### src/rtl/pll_lock_supervisor.sv
// PLL reset/lock supervisor on refclk: power-up reset, lock timeout with bounded retries, stability qualification.
// Optional RUN-state lock dropout filter enabled by defining LOCK_GLITCH_FILTER_EN.
module pll_lock_supervisor #(
    parameter int unsigned RST_CYCLES    = 16,
    parameter int unsigned LOCK_TIMEOUT  = 4096,
    parameter int unsigned STABLE_CYCLES = 256,
    parameter int unsigned MAX_RETRIES   = 7,
    parameter int unsigned CNT_W         = 8,
    parameter int unsigned GLITCH_CYCLES = 4
) (
    input  logic             refclk,
    input  logic             reset,
    input  logic             extlock,
    output logic             pll_reset,
    output logic             ready,
    output logic             fail,
    output logic [CNT_W-1:0] retry_count,
    output logic [CNT_W-1:0] loss_count
);

    localparam int unsigned T_A  = (RST_CYCLES > LOCK_TIMEOUT) ? RST_CYCLES : LOCK_TIMEOUT;
    localparam int unsigned T_B  = (STABLE_CYCLES > GLITCH_CYCLES) ? STABLE_CYCLES : GLITCH_CYCLES;
    localparam int unsigned TMAX = (T_A > T_B) ? T_A : T_B;
    localparam int unsigned TW   = (TMAX > 1) ? $clog2(TMAX) : 1;

    localparam logic [TW-1:0] RST_LAST     = TW'(RST_CYCLES - 1);
    localparam logic [TW-1:0] TIMEOUT_LAST = TW'(LOCK_TIMEOUT - 1);
    // The WAIT_LOCK sample that enters STABLE is the first locked cycle, so STABLE
    // itself needs STABLE_CYCLES-1 more (STABLE_CYCLES >= 2 assumed).
    localparam logic [TW-1:0] STABLE_LAST  = TW'((STABLE_CYCLES > 1) ? STABLE_CYCLES - 2 : 0);
    localparam logic [TW-1:0] GLITCH_LAST  = TW'((GLITCH_CYCLES > 0) ? GLITCH_CYCLES - 1 : 0);
    localparam logic [CNT_W-1:0] RETRY_LIMIT = CNT_W'(MAX_RETRIES);

    typedef enum logic [2:0] {
        RST_ASSERT,
        WAIT_LOCK,
        STABLE,
        RUN,
        FAIL
    } state_t;

    state_t           state, state_next;
    logic [TW-1:0]    timer, timer_next;
    logic [CNT_W-1:0] retry_next, loss_next;
    logic             pll_reset_next, ready_next, fail_next;
    logic             sync_meta, lock_s;

    always_ff @(posedge refclk) begin
        if (reset) begin
            sync_meta <= 1'b0;
            lock_s    <= 1'b0;
        end else begin
            sync_meta <= extlock;
            lock_s    <= sync_meta;
        end
    end

    always_ff @(posedge refclk) begin
        if (reset) begin
            state       <= RST_ASSERT;
            timer       <= '0;
            retry_count <= '0;
            loss_count  <= '0;
            pll_reset   <= 1'b1;
            ready       <= 1'b0;
            fail        <= 1'b0;
        end else begin
            state       <= state_next;
            timer       <= timer_next;
            retry_count <= retry_next;
            loss_count  <= loss_next;
            pll_reset   <= pll_reset_next;
            ready       <= ready_next;
            fail        <= fail_next;
        end
    end

    always_comb begin
        state_next = state;
        timer_next = timer;
        retry_next = retry_count;
        loss_next  = loss_count;

        case (state)
            RST_ASSERT: begin
                if (timer == RST_LAST) begin
                    state_next = WAIT_LOCK;
                    timer_next = '0;
                end else begin
                    timer_next = timer + TW'(1);
                end
            end
            WAIT_LOCK: begin
                if (lock_s) begin
                    state_next = STABLE;
                    timer_next = '0;
                end else if (timer == TIMEOUT_LAST) begin
                    retry_next = (retry_count == '1) ? retry_count : retry_count + CNT_W'(1);
                    timer_next = '0;
                    if (MAX_RETRIES != 0 && retry_next == RETRY_LIMIT) begin
                        state_next = FAIL;
                    end else begin
                        state_next = RST_ASSERT;
                    end
                end else begin
                    timer_next = timer + TW'(1);
                end
            end
            STABLE: begin
                if (!lock_s) begin
                    state_next = WAIT_LOCK;
                    timer_next = '0;
                end else if (timer == STABLE_LAST) begin
                    state_next = RUN;
                    timer_next = '0;
                    retry_next = '0;
                end else begin
                    timer_next = timer + TW'(1);
                end
            end
            RUN: begin
`ifdef LOCK_GLITCH_FILTER_EN
                // timer doubles as the consecutive lock-low counter while in RUN
                if (lock_s) begin
                    timer_next = '0;
                end else if (timer == GLITCH_LAST) begin
                    state_next = RST_ASSERT;
                    timer_next = '0;
                    loss_next  = (loss_count == '1) ? loss_count : loss_count + CNT_W'(1);
                end else begin
                    timer_next = timer + TW'(1);
                end
`else
                if (!lock_s) begin
                    state_next = RST_ASSERT;
                    timer_next = '0;
                    loss_next  = (loss_count == '1) ? loss_count : loss_count + CNT_W'(1);
                end
`endif
            end
            FAIL: begin
                state_next = FAIL;
            end
            default: begin
                state_next = RST_ASSERT;
                timer_next = '0;
            end
        endcase

        pll_reset_next = (state_next == RST_ASSERT) || (state_next == FAIL);
        fail_next      = (state_next == FAIL);
        ready_next     = (state == RUN) && (state_next == RUN);
    end

endmodule

### config.mk
export PLATFORM = ihp-sg13g2
export DESIGN_NAME = pll_lock_supervisor
export DESIGN_NICKNAME = d
export VERILOG_FILES = /design/src/rtl/pll_lock_supervisor.sv
export SDC_FILE = /design/constraint.sdc
export NUM_CORES = 1
export LEC_CHECK = 0
export BUFFER_PORTS_ARGS = -buffer_cell sg13g2_buf_2
export CAP_MARGIN = 5
export CORE_ASPECT_RATIO = 0.6
export CORE_MARGIN = 22
export CORE_UTILIZATION = 40
export CTS_BUF_LIST = sg13g2_buf_4 sg13g2_buf_8 sg13g2_buf_16
export DETAILED_ROUTE_END_ITERATION = 12
export SYNTH_ARGS = -nofsm -noshare
export SYNTH_HDL_FRONTEND = slang
export SYNTH_SLANG_ARGS = --single-unit
### constraint.sdc
create_clock -name refclk -period 1.4 [get_ports refclk]
set_input_delay 0.28 -clock refclk [delete_from_list [all_inputs] [get_ports refclk]]
set_output_delay 0.28 -clock refclk [all_outputs]
set_load 0.01 [all_outputs]
==> impl_results.md, run 1 <==
- Outcome: completed
- DP Cell Count: 272
- DR vias: 1594
- Mux share of post-synthesis cell area: 0.005325
- Gr usage total: 0.04490
- Worst-path clk slew: 0.04 ns
- Yosys top cell by area: dfrbpq_1
- WP data arrival: 1.38 ns
- Setup Skew: 0.005277 ns
- Clock Tree Buf Depth: 2
- Gpl congestion: 0.4596
- Starting density of the core: 0.4207
- Post-synth top area share: 0.5032
- Die width: 163.2 um
- Vias per cell: 5.573
- DP HPWL: 4554 um
- Hold path start: extlock
- Final period util: 0.9146
- Diode count: 0
- Final WL: 5838 um
- Final min period: 1.280 ns
- Maximum fanout along the worst path: 7
- Critical path capture point type: flop
- Post-synthesis compound-gate area fraction: 0.09314
- Fin nets: 286
- CP cell instances: nor2b_1, buf_1, a22oi_1, nor2b_1, a221oi_1, and3_1
- Slowest Stage Delay on Critical Path: 0.25 ns
- Die area: 18840 sq um
- Top-count cell post-synth: dfrbpq_1
- Static leakage: 263.3 nW
- XOR/XNOR Fraction of Synth Area: 0.06390
- H-tree depth: 3
- Post-route insts no fill: 286
- Pwr Density: 464.8 nW/um^2
- CTS Buf Count: 9
- Clock Latency Late Sink: 0.22 ns
- Row count: 18
- Port Buf Inserts: 21
- Cell area after synthesis: 3407 sq um
- Setup violations, final: 0
- DRT Pass-1 Iters: 4
- Syn. warnings: 1
- Max-slew headroom: 0.8719
- Dpl ws: 0.1012 ns
- Wire per inst: 20.41 um
- Worst r2r src: state[0]
- CP Launch Point: state[0]
- Kind of critical path: reg2reg
- CP startpoint kind: flop
- Fmax: 0.7810 GHz
- Min setup slack post-route: 0.1196 ns
- Max-slew violation count: 0
- Metal4 WL: 61 um
- Synth Register Bits: 35
- Setup TNS Final: 0 ns
- Total gr overflow: 0
- Max-fanout violation count: 0
- Synth Instances: 211
- Vias in the first global route: 1681
- WHS: 0.2046 ns
- Clock Power Share: 0.254
- Metal3 WL: 2893 um
- Comb pwr share: 0.020
- Net Sw Frac: 0.1412
- CTS root buf: buf_4
- DRT iter0 DRCs: 68
- Die Ht: 115.5 um
- Top cell by count, worst path: nor2b_1
- Sink Count: 35
- Final Hold Viols: 0
- Core area: 8099 sq um
- Fillcell total: 492
- Top cells by count, synth: dfrbpq_1, nor2_1, nand3_1
- Largest net degree at the start of global routing: 9
- Synth unique cells: 30
- Initial antenna violation count: 0
- Metal2 wire length: 2875 um
- Area contributors post-synth: dfrbpq_1, nor2_1, xor2_1
- Tap cells: 0
- CTS tree: built
- Net switching power: 0.2651 mW
- Ys flop type: dfrbpq_1
- Power, Total: 1.878 mW
- Multi-input logic area: 1593 sq um
- RSZ-0062 raised after global routing: false
- Largest family of logic cells by synthesized area: simple AND/OR/NAND/NOR gates
- DRT antenna net count: 0
- Synthesized area per cell: 16.15 sq um
- Final core occ: 0.4989
- Setup bufs post-CTS: 0
- Maximum VDD drop: 6.243 mV
- Crit path required time: 1.50 ns
- Post-synthesis simple-gate area fraction: 0.3014
- Post-Layout Inst Area: 4041 sq um
- Post-route DRC: 0
- Max capacitance violation total: 0
- Post-DP Area: 3870 sq um
- P_int: 1.613 mW
- FF+latch area: 1715 sq um
- I/O pin cnt: 22
- First-pass GRT wire length: 9655 um
- Worst hold path class: in2reg
- Worst-Margin Slew: 0.3213 ns
- # hold bufs at CTS: 0
- Flop pwr share: 0.726
- Area Growth Syn to Fin: 18.58%
- Post-synthesis sequential area ratio: 0.5032
- CP max-delay cell: dfrbpq_1
- Layout cell share with drive strength beyond 1: 0.1189
kinds of logic (layout without fill, tap and decap cells):
group | count (synthesis) | in the layout
multiplexers | 1 | 1
AO/OA/AOI/OAI | 31 | 31
flip-flops | 35 | 35
XOR/XNOR | 15 | 15
other | 1 | 35
buffers and inverters | 14 | 55
AND/OR/NAND/NOR | 114 | 114
worst max-delay path: cells and delay by family, from the launching register on:
kind                   cells  cell delay [ns]
AO/OA/AOI/OAI              2             0.32
buffers and inverters      1             0.13
flip-flops                 1             0.25
AND/OR/NAND/NOR            3             0.46
cell type report:
| class | count | share of cell area |
|---|---|---|
| flip-flops and latches | 35 | 0.4243 |
| clock buffers | 9 | 0.03233 |
| tie cells | 35 | 0.06286 |
| clock inverters | 5 | 0.006736 |
| inverters | 8 | 0.01078 |
| multi-input cells | 161 | 0.3943 |
| repair buffers | 33 | 0.06870 |
power groups by stage:
stage | clock network, mW | logic (mW) | registers (mW)
after global placement | 0 | 0.0364 | 1.38
after floorplan | 0 | 0.0274 | 1.38
after global routing | 0.532 | 0.0438 | 1.36
after CTS | 0.495 | 0.0363 | 1.36
final | 0.476 | 0.0376 | 1.36
after detailed placement | 0 | 0.0362 | 1.38
state kept, by name, indices dropped and copies added, names as in the netlist:
signal       count
loss_count       8
lock_s           1
pll_reset        1
ready            1
sync_meta        1
state            2
fail             1
retry_count      8
timer           12
cell usage in the layout, fill, tap and decap left out, types with 6 or more instances in the layout:
cell type,instances
a21oi_1,9
buf_1,12
buf_2,21
buf_4,9
dfrbpq_1,35
inv_1,13
nand2_1,11
nand2b_1,6
nand3_1,15
nand4_1,8
nor2_1,34
nor2b_1,7
nor3_1,12
o21ai_1,12
tiehi,35
xor2_1,10
per-layer routing:
metal / up-vias / GRT usage / part of all wire
Metal4: 2 / 0 / 0.010
Metal5: - / 0 / 0.0014
Metal1: 878 / - / -
Metal3: 17 / 0.08228 / 0.50
Metal2: 697 / 0.09872 / 0.49
worst paths after layout:
check / to / slack, ns / depth (start not counted)
worst max-delay path: timer[4] / 0.12 / 6
worst min-delay path: sync_meta / 0.20 / 2
worst max register to register: timer[4] / 0.12 / 6
worst min register to register: lock_s / 0.27 / 1
timing repair:
action,CTS,global route
hold endpoints to repair,0,0
resized for setup,0,2
endpoints found under the setup margin,0,11
Note: power is estimated with default switching activity, not from simulation.
==> run 2: changes to the inputs <==
GPL_TIMING_DRIVEN = 0   (was default)
==> impl_results.md, run 2 (same netlist as run 1, synthesis figures left out) <==
- DP HPWL: 4526 um
- Post-route insts no fill: 289
- WP data arrival: 1.37 ns
- Largest delay contributor family on the critical path: simple AND/OR/NAND/NOR gates
- DRT iter0 DRCs: 82
- Static leakage: 264.6 nW
- I/O pin cnt: 22
- CTS root buf: buf_4
- CP startpoint kind: flop
- DRT antenna net count: 0
- Hold Crit Depth: 2
- Max FFs per register: 12
- Vias in the first global route: 1681
- Setup violations, final: 0
- Sink Count: 35
- Port Buf Inserts: 20
- Worst-path clk slew: 0.04 ns
- Tap cells: 0
- Top reg by flops: timer
- Final WL: 6137 um
- Wire per inst: 21.24 um
- Max capacitance violation total: 0
- Gpl congestion: 0.4597
- Most frequent cells in the layout: tiehi, dfrbpq_1, nor2_1, buf_2, nand3_1
- Slowest Stage Delay on Critical Path: 0.26 ns
- H-tree depth: 3
- Clock Latency Late Sink: 0.23 ns
- Outcome: completed
- Metal3 WL: 2919 um
- Diode count: 0
- Crit path required time: 1.51 ns
- Fin nets: 289
- Gr usage total: 0.04715
- Starting density of the core: 0.4207
- Pwr Density: 463.1 nW/um^2
- Layout cell share with drive strength beyond 1: 0.1349
- Max-fanout violation count: 0
- Max-slew violation count: 0
- Worst hold path class: in2reg
- Kind of critical path: reg2reg
- Maximum VDD drop: 4.097 mV
- Post-route DRC: 0
- Core area: 8099 sq um
- Registers with the most flip-flops: timer x12, loss_count x8, retry_count x8
- Row count: 18
- First-pass GRT wire length: 10070 um
- Die Ht: 115.5 um
- Setup Skew: 0.004193 ns
- Max-slew headroom: 0.8630
- Fmax: 0.7938 GHz
- Clock Tree Buf Depth: 2
- DP Cell Count: 271
- Final core occ: 0.5052
- Metal2 wire length: 3146 um
- Die width: 163.2 um
- # hold bufs at CTS: 0
- CTS Buf Count: 9
- Final min period: 1.260 ns
- CTS tree: built
- Hold path start: extlock
- Fillcell total: 478
- Final period util: 0.8999
- Metal4 WL: 64 um
- Area Growth Syn to Fin: 20.07%
- Worst r2r src: timer[4]
- Largest net degree at the start of global routing: 9
- FF-to-FF setup slack: 0.14 ns
- Critical path capture point type: flop
- Worst-Margin Slew: 0.3435 ns
- Worst reg2reg endpoint: timer[5]
- Initial antenna violation count: 0
- Path depth of the worst reg2reg path: 5
- CP max-delay cell: dfrbpq_1
- Buf/Inv on CP: 0
- Most common cell after layout, fill and taps aside: tiehi
- CP cell instances: nand4_1, nor4_2, nand2b_1, a21o_1, nor2_1
- Hold Crit Endpoint: sync_meta
- CP Launch Point: timer[4]
- Final Hold Viols: 0
- DRT Pass-1 Iters: 4
- Maximum fanout along the worst path: 8
- Total gr overflow: 0
- RSZ-0062 raised after global routing: false
- Vias per cell: 5.654
- DR vias: 1634
- Die area: 18840 sq um
==> run 2: cell count changes in the layout (fill, tap and decap cells not counted) <==
cell      before  now
buf_2         21   22
and2_1         5    6
buf_8          0    1
nor2b_1        7    6
dfrbpq_1      35   34
dfrbpq_2       0    1
and2_2         1    0
nor2b_2        0    1
nor2_1        34   32
nor2_2         0    2
buf_1         12   13
==> run 2: timing repair <==
| action | 4_1_cts | 5_1_grt |
|---|---|---|
| setup buffers | 3 | 1 |
| gates cloned | 0 | 0 |
| gates resized for setup | 0 | 5 |
| pin swaps | 1 | 3 |
| hold endpoints to repair | 0 | 0 |
| endpoints found under the setup margin | 2 | 12 |
==> run 2: cell type report <==
cell class	count	area, sq um	share of cell area
multi-input cells	161	1602	0.3916
flip-flops and latches	35	1716	0.4195
clock inverters	5	27.22	0.006652
tie cells	35	254.0	0.06208
plain buffers	6	61.69	0.01508
clock buffers	9	130.6	0.03193
repair buffers	30	255.8	0.06253
inverters	8	43.55	0.01064
==> run 2: worst max path at each step <==
stage	endpoint	cells past startpoint
finish	timer[5]	5
global route	timer[11]	7
CTS	timer[5]	5
detailed placement	loss_count[5]	5
global placement	loss_count[5]	5
floorplan	retry_count[5]	6
==> run 2: per-stage QoR <==
stage	setup slack, ns	setup TNS (ns)	hold slack, ns	instance area (sq um)	power [mW]
final	0.1402	0	0.2034	4091	1.895
after global routing	0.01505	0	0.1834	4091	1.953
after CTS	0.009993	0	0.1953	4061	1.908
after detailed placement	-0.07189	-0.07189	0.2521	3879	1.418
after global placement	-0.008345	-0.008345	0.2538	3836	1.415
after floorplan	0.2134	0	0.2464	3654	1.406
==> run 2: report_power, final <==
| part | internal, mW | total (mW) | switching [mW] |
|---|---|---|---|
| clock network | 0.246 | 0.490 | 0.244 |
| logic | 0.0102 | 0.0393 | 0.0291 |
| registers | 1.36 | 1.37 | 0.00796 |
==> run 2: layer usage <==
layer   global-route usage  up-vias  part of all wire
Metal3             0.08489       26              0.48
Metal1                   -      886                 -
Metal2              0.1056      720              0.51
Metal5                   0        -            0.0011
Metal4                   0        2             0.010
==> run 2: worst register-to-register path, stage by stage (launching register included) <==
cell,delay (ns)
dfrbpq_1,0.26
nand4_1,0.19
nor4_2,0.26
nand2b_1,0.17
a21o_1,0.20
nor2_1,0.07
==> run 3: changes to the inputs <==
CORE_UTILIZATION = 35   (was 40)
==> impl_results.md, run 3 (same netlist as run 1, synthesis figures left out) <==
- Max-fanout violation count: 0
- Post-Layout Inst Area: 4101 sq um
- Diode count: 0
- Kind of critical path: reg2reg
- Setup violations, final: 0
- Most used routing layer: Metal2
- Worst hold path class: in2reg
- Most common cell after layout, fill and taps aside: tiehi
- Fillcell total: 610
- Largest delay contributor family on the critical path: simple AND/OR/NAND/NOR gates
- Final period util: 0.9149
- DR vias: 1630
- Metal3 usage: 0.07974
- Most frequent cells in the layout: tiehi, nor2_1, dfrbpq_1, buf_2, nand3_1
- Registers with the most flip-flops: timer x12, loss_count x8, retry_count x8
- Core area: 9616 sq um
- Layout cell share with drive strength beyond 1: 0.1345
- Worst-Margin Slew: 0.3053 ns
- Setup TNS Final: 0 ns
- Max-slew violation count: 0
- Static leakage: 355.4 nW
- Outcome: completed
- DRT antenna net count: 0
- Die Ht: 120.4 um
- Final min period: 1.281 ns
- RSZ-0062 raised after global routing: false
- Port Buf Inserts: 20
- Max FFs per register: 12
- Clock Latency Late Sink: 0.23 ns
- Max capacitance violation total: 0
- Total gr overflow: 0
- Final WL: 6118 um
- First-pass GRT wire length: 9993 um
- Fmax: 0.7808 GHz
- Setup Skew: 0.005097 ns
- Max-slew headroom: 0.8782
- CP cell instances: buf_1, buf_1, nand2b_1, nor2_1, and2_1, buf_8, nand3_1, a221oi_1
- Buf/Inv on CP: 3
- Wire per inst: 21.10 um
- Maximum VDD drop: 6.703 mV
- Clock Tree Buf Depth: 2
- Power, Total: 1.890 mW
- CP startpoint kind: flop
- CTS tree: built
- DRT Pass-1 Iters: 4
- Vias in the first global route: 1701
- Crit path required time: 1.49 ns
- Tap cells: 0
- Vias per cell: 5.621
- Largest net degree at the start of global routing: 9
- CTS root buf: buf_4
- GR Util Metal4: 0
- Worst-path clk slew: 0.04 ns
- Area Growth Syn to Fin: 20.34%
- Die width: 171.4 um
- Die area: 20640 sq um
- Gpl congestion: 0.4946
- CP max-delay cell: dfrbpq_1
- Critical path capture point type: flop
- Post-route DRC: 0
- Top cell by count, worst path: buf_1
- DP HPWL: 4415 um
- Slowest Stage Delay on Critical Path: 0.19 ns
- Maximum fanout along the worst path: 8
- WP data arrival: 1.37 ns
- Row count: 20
- Initial antenna violation count: 0
- Pwr Density: 460.9 nW/um^2
- Starting density of the core: 0.3543
- H-tree depth: 3
- Top reg by flops: timer
- Global-route Metal2 utilization: 0.09704
- Final Hold Viols: 0
- Post-DP Area: 3879 sq um
- DRT iter0 DRCs: 130
- Fin nets: 290
- Sink Count: 35
- CTS Buf Count: 9
- Gr usage total: 0.04373
- I/O pin cnt: 22
## run 3: cell count changes in the layout (fill, tap and decap cells not counted)
| cell | previous run | this run |
|---|---|---|
| nor2_1 | 32 | 34 |
| nor2_2 | 2 | 0 |
| buf_1 | 13 | 12 |
| buf_2 | 22 | 23 |
| buf_4 | 9 | 10 |
## run 3: cell type report
type | instances | area [sq um] | area share
multi-input combinational | 161 | 1595 | 0.3889
sequential | 35 | 1716 | 0.4186
clock inverter | 5 | 27.22 | 0.006637
clock buffer | 9 | 130.6 | 0.03186
timing repair buffer | 31 | 272.2 | 0.06637
buffer | 6 | 61.69 | 0.01504
inverter | 8 | 43.55 | 0.01062
tie | 35 | 254.0 | 0.06195
## run 3: repair_timing
item	4_1_cts	5_1_grt
pin swaps	2	2
hold buffers	0	0
endpoints found under the setup margin	8	9
setup buffers	4	1
resized for setup	1	2
## run 3: where the power goes
part	internal, mW	switching (mW)
clock network	0.246	0.240
logic	0.0102	0.0277
registers	1.36	0.00847
total	1.61	0.276
## run 3: per-stage QoR
stage,util,hold WS [ns],std cells,worst slack [ns]
after floorplan,-,0.2464,245,0.2134
after global placement,0.3989,0.2518,265,0.01270
after detailed placement,0.4034,0.2518,271,-0.01219
after CTS,0.4249,0.1935,289,0.07464
after global routing,0.4264,0.1833,290,0.001389
final,0.4264,0.2062,290,0.1192
## run 3: final timing paths
path             start             end  slack, ns  cells after the start
min            extlock       sync_meta       0.21                      2
max reg2reg       fail  retry_count[5]       0.12                      8
min reg2reg  sync_meta          lock_s       0.26                      1
max               fail  retry_count[5]       0.12                      8
## run 3: per-layer routing
layer / wire length, um / vias to the layer above / part of all wire
Metal3: 3134 / 20 / 0.51
Metal4: 57 / 0 / 0.0093
Metal1: - / 890 / -
Metal5: 0 / - / 0
Metal2: 2925 / 720 / 0.48
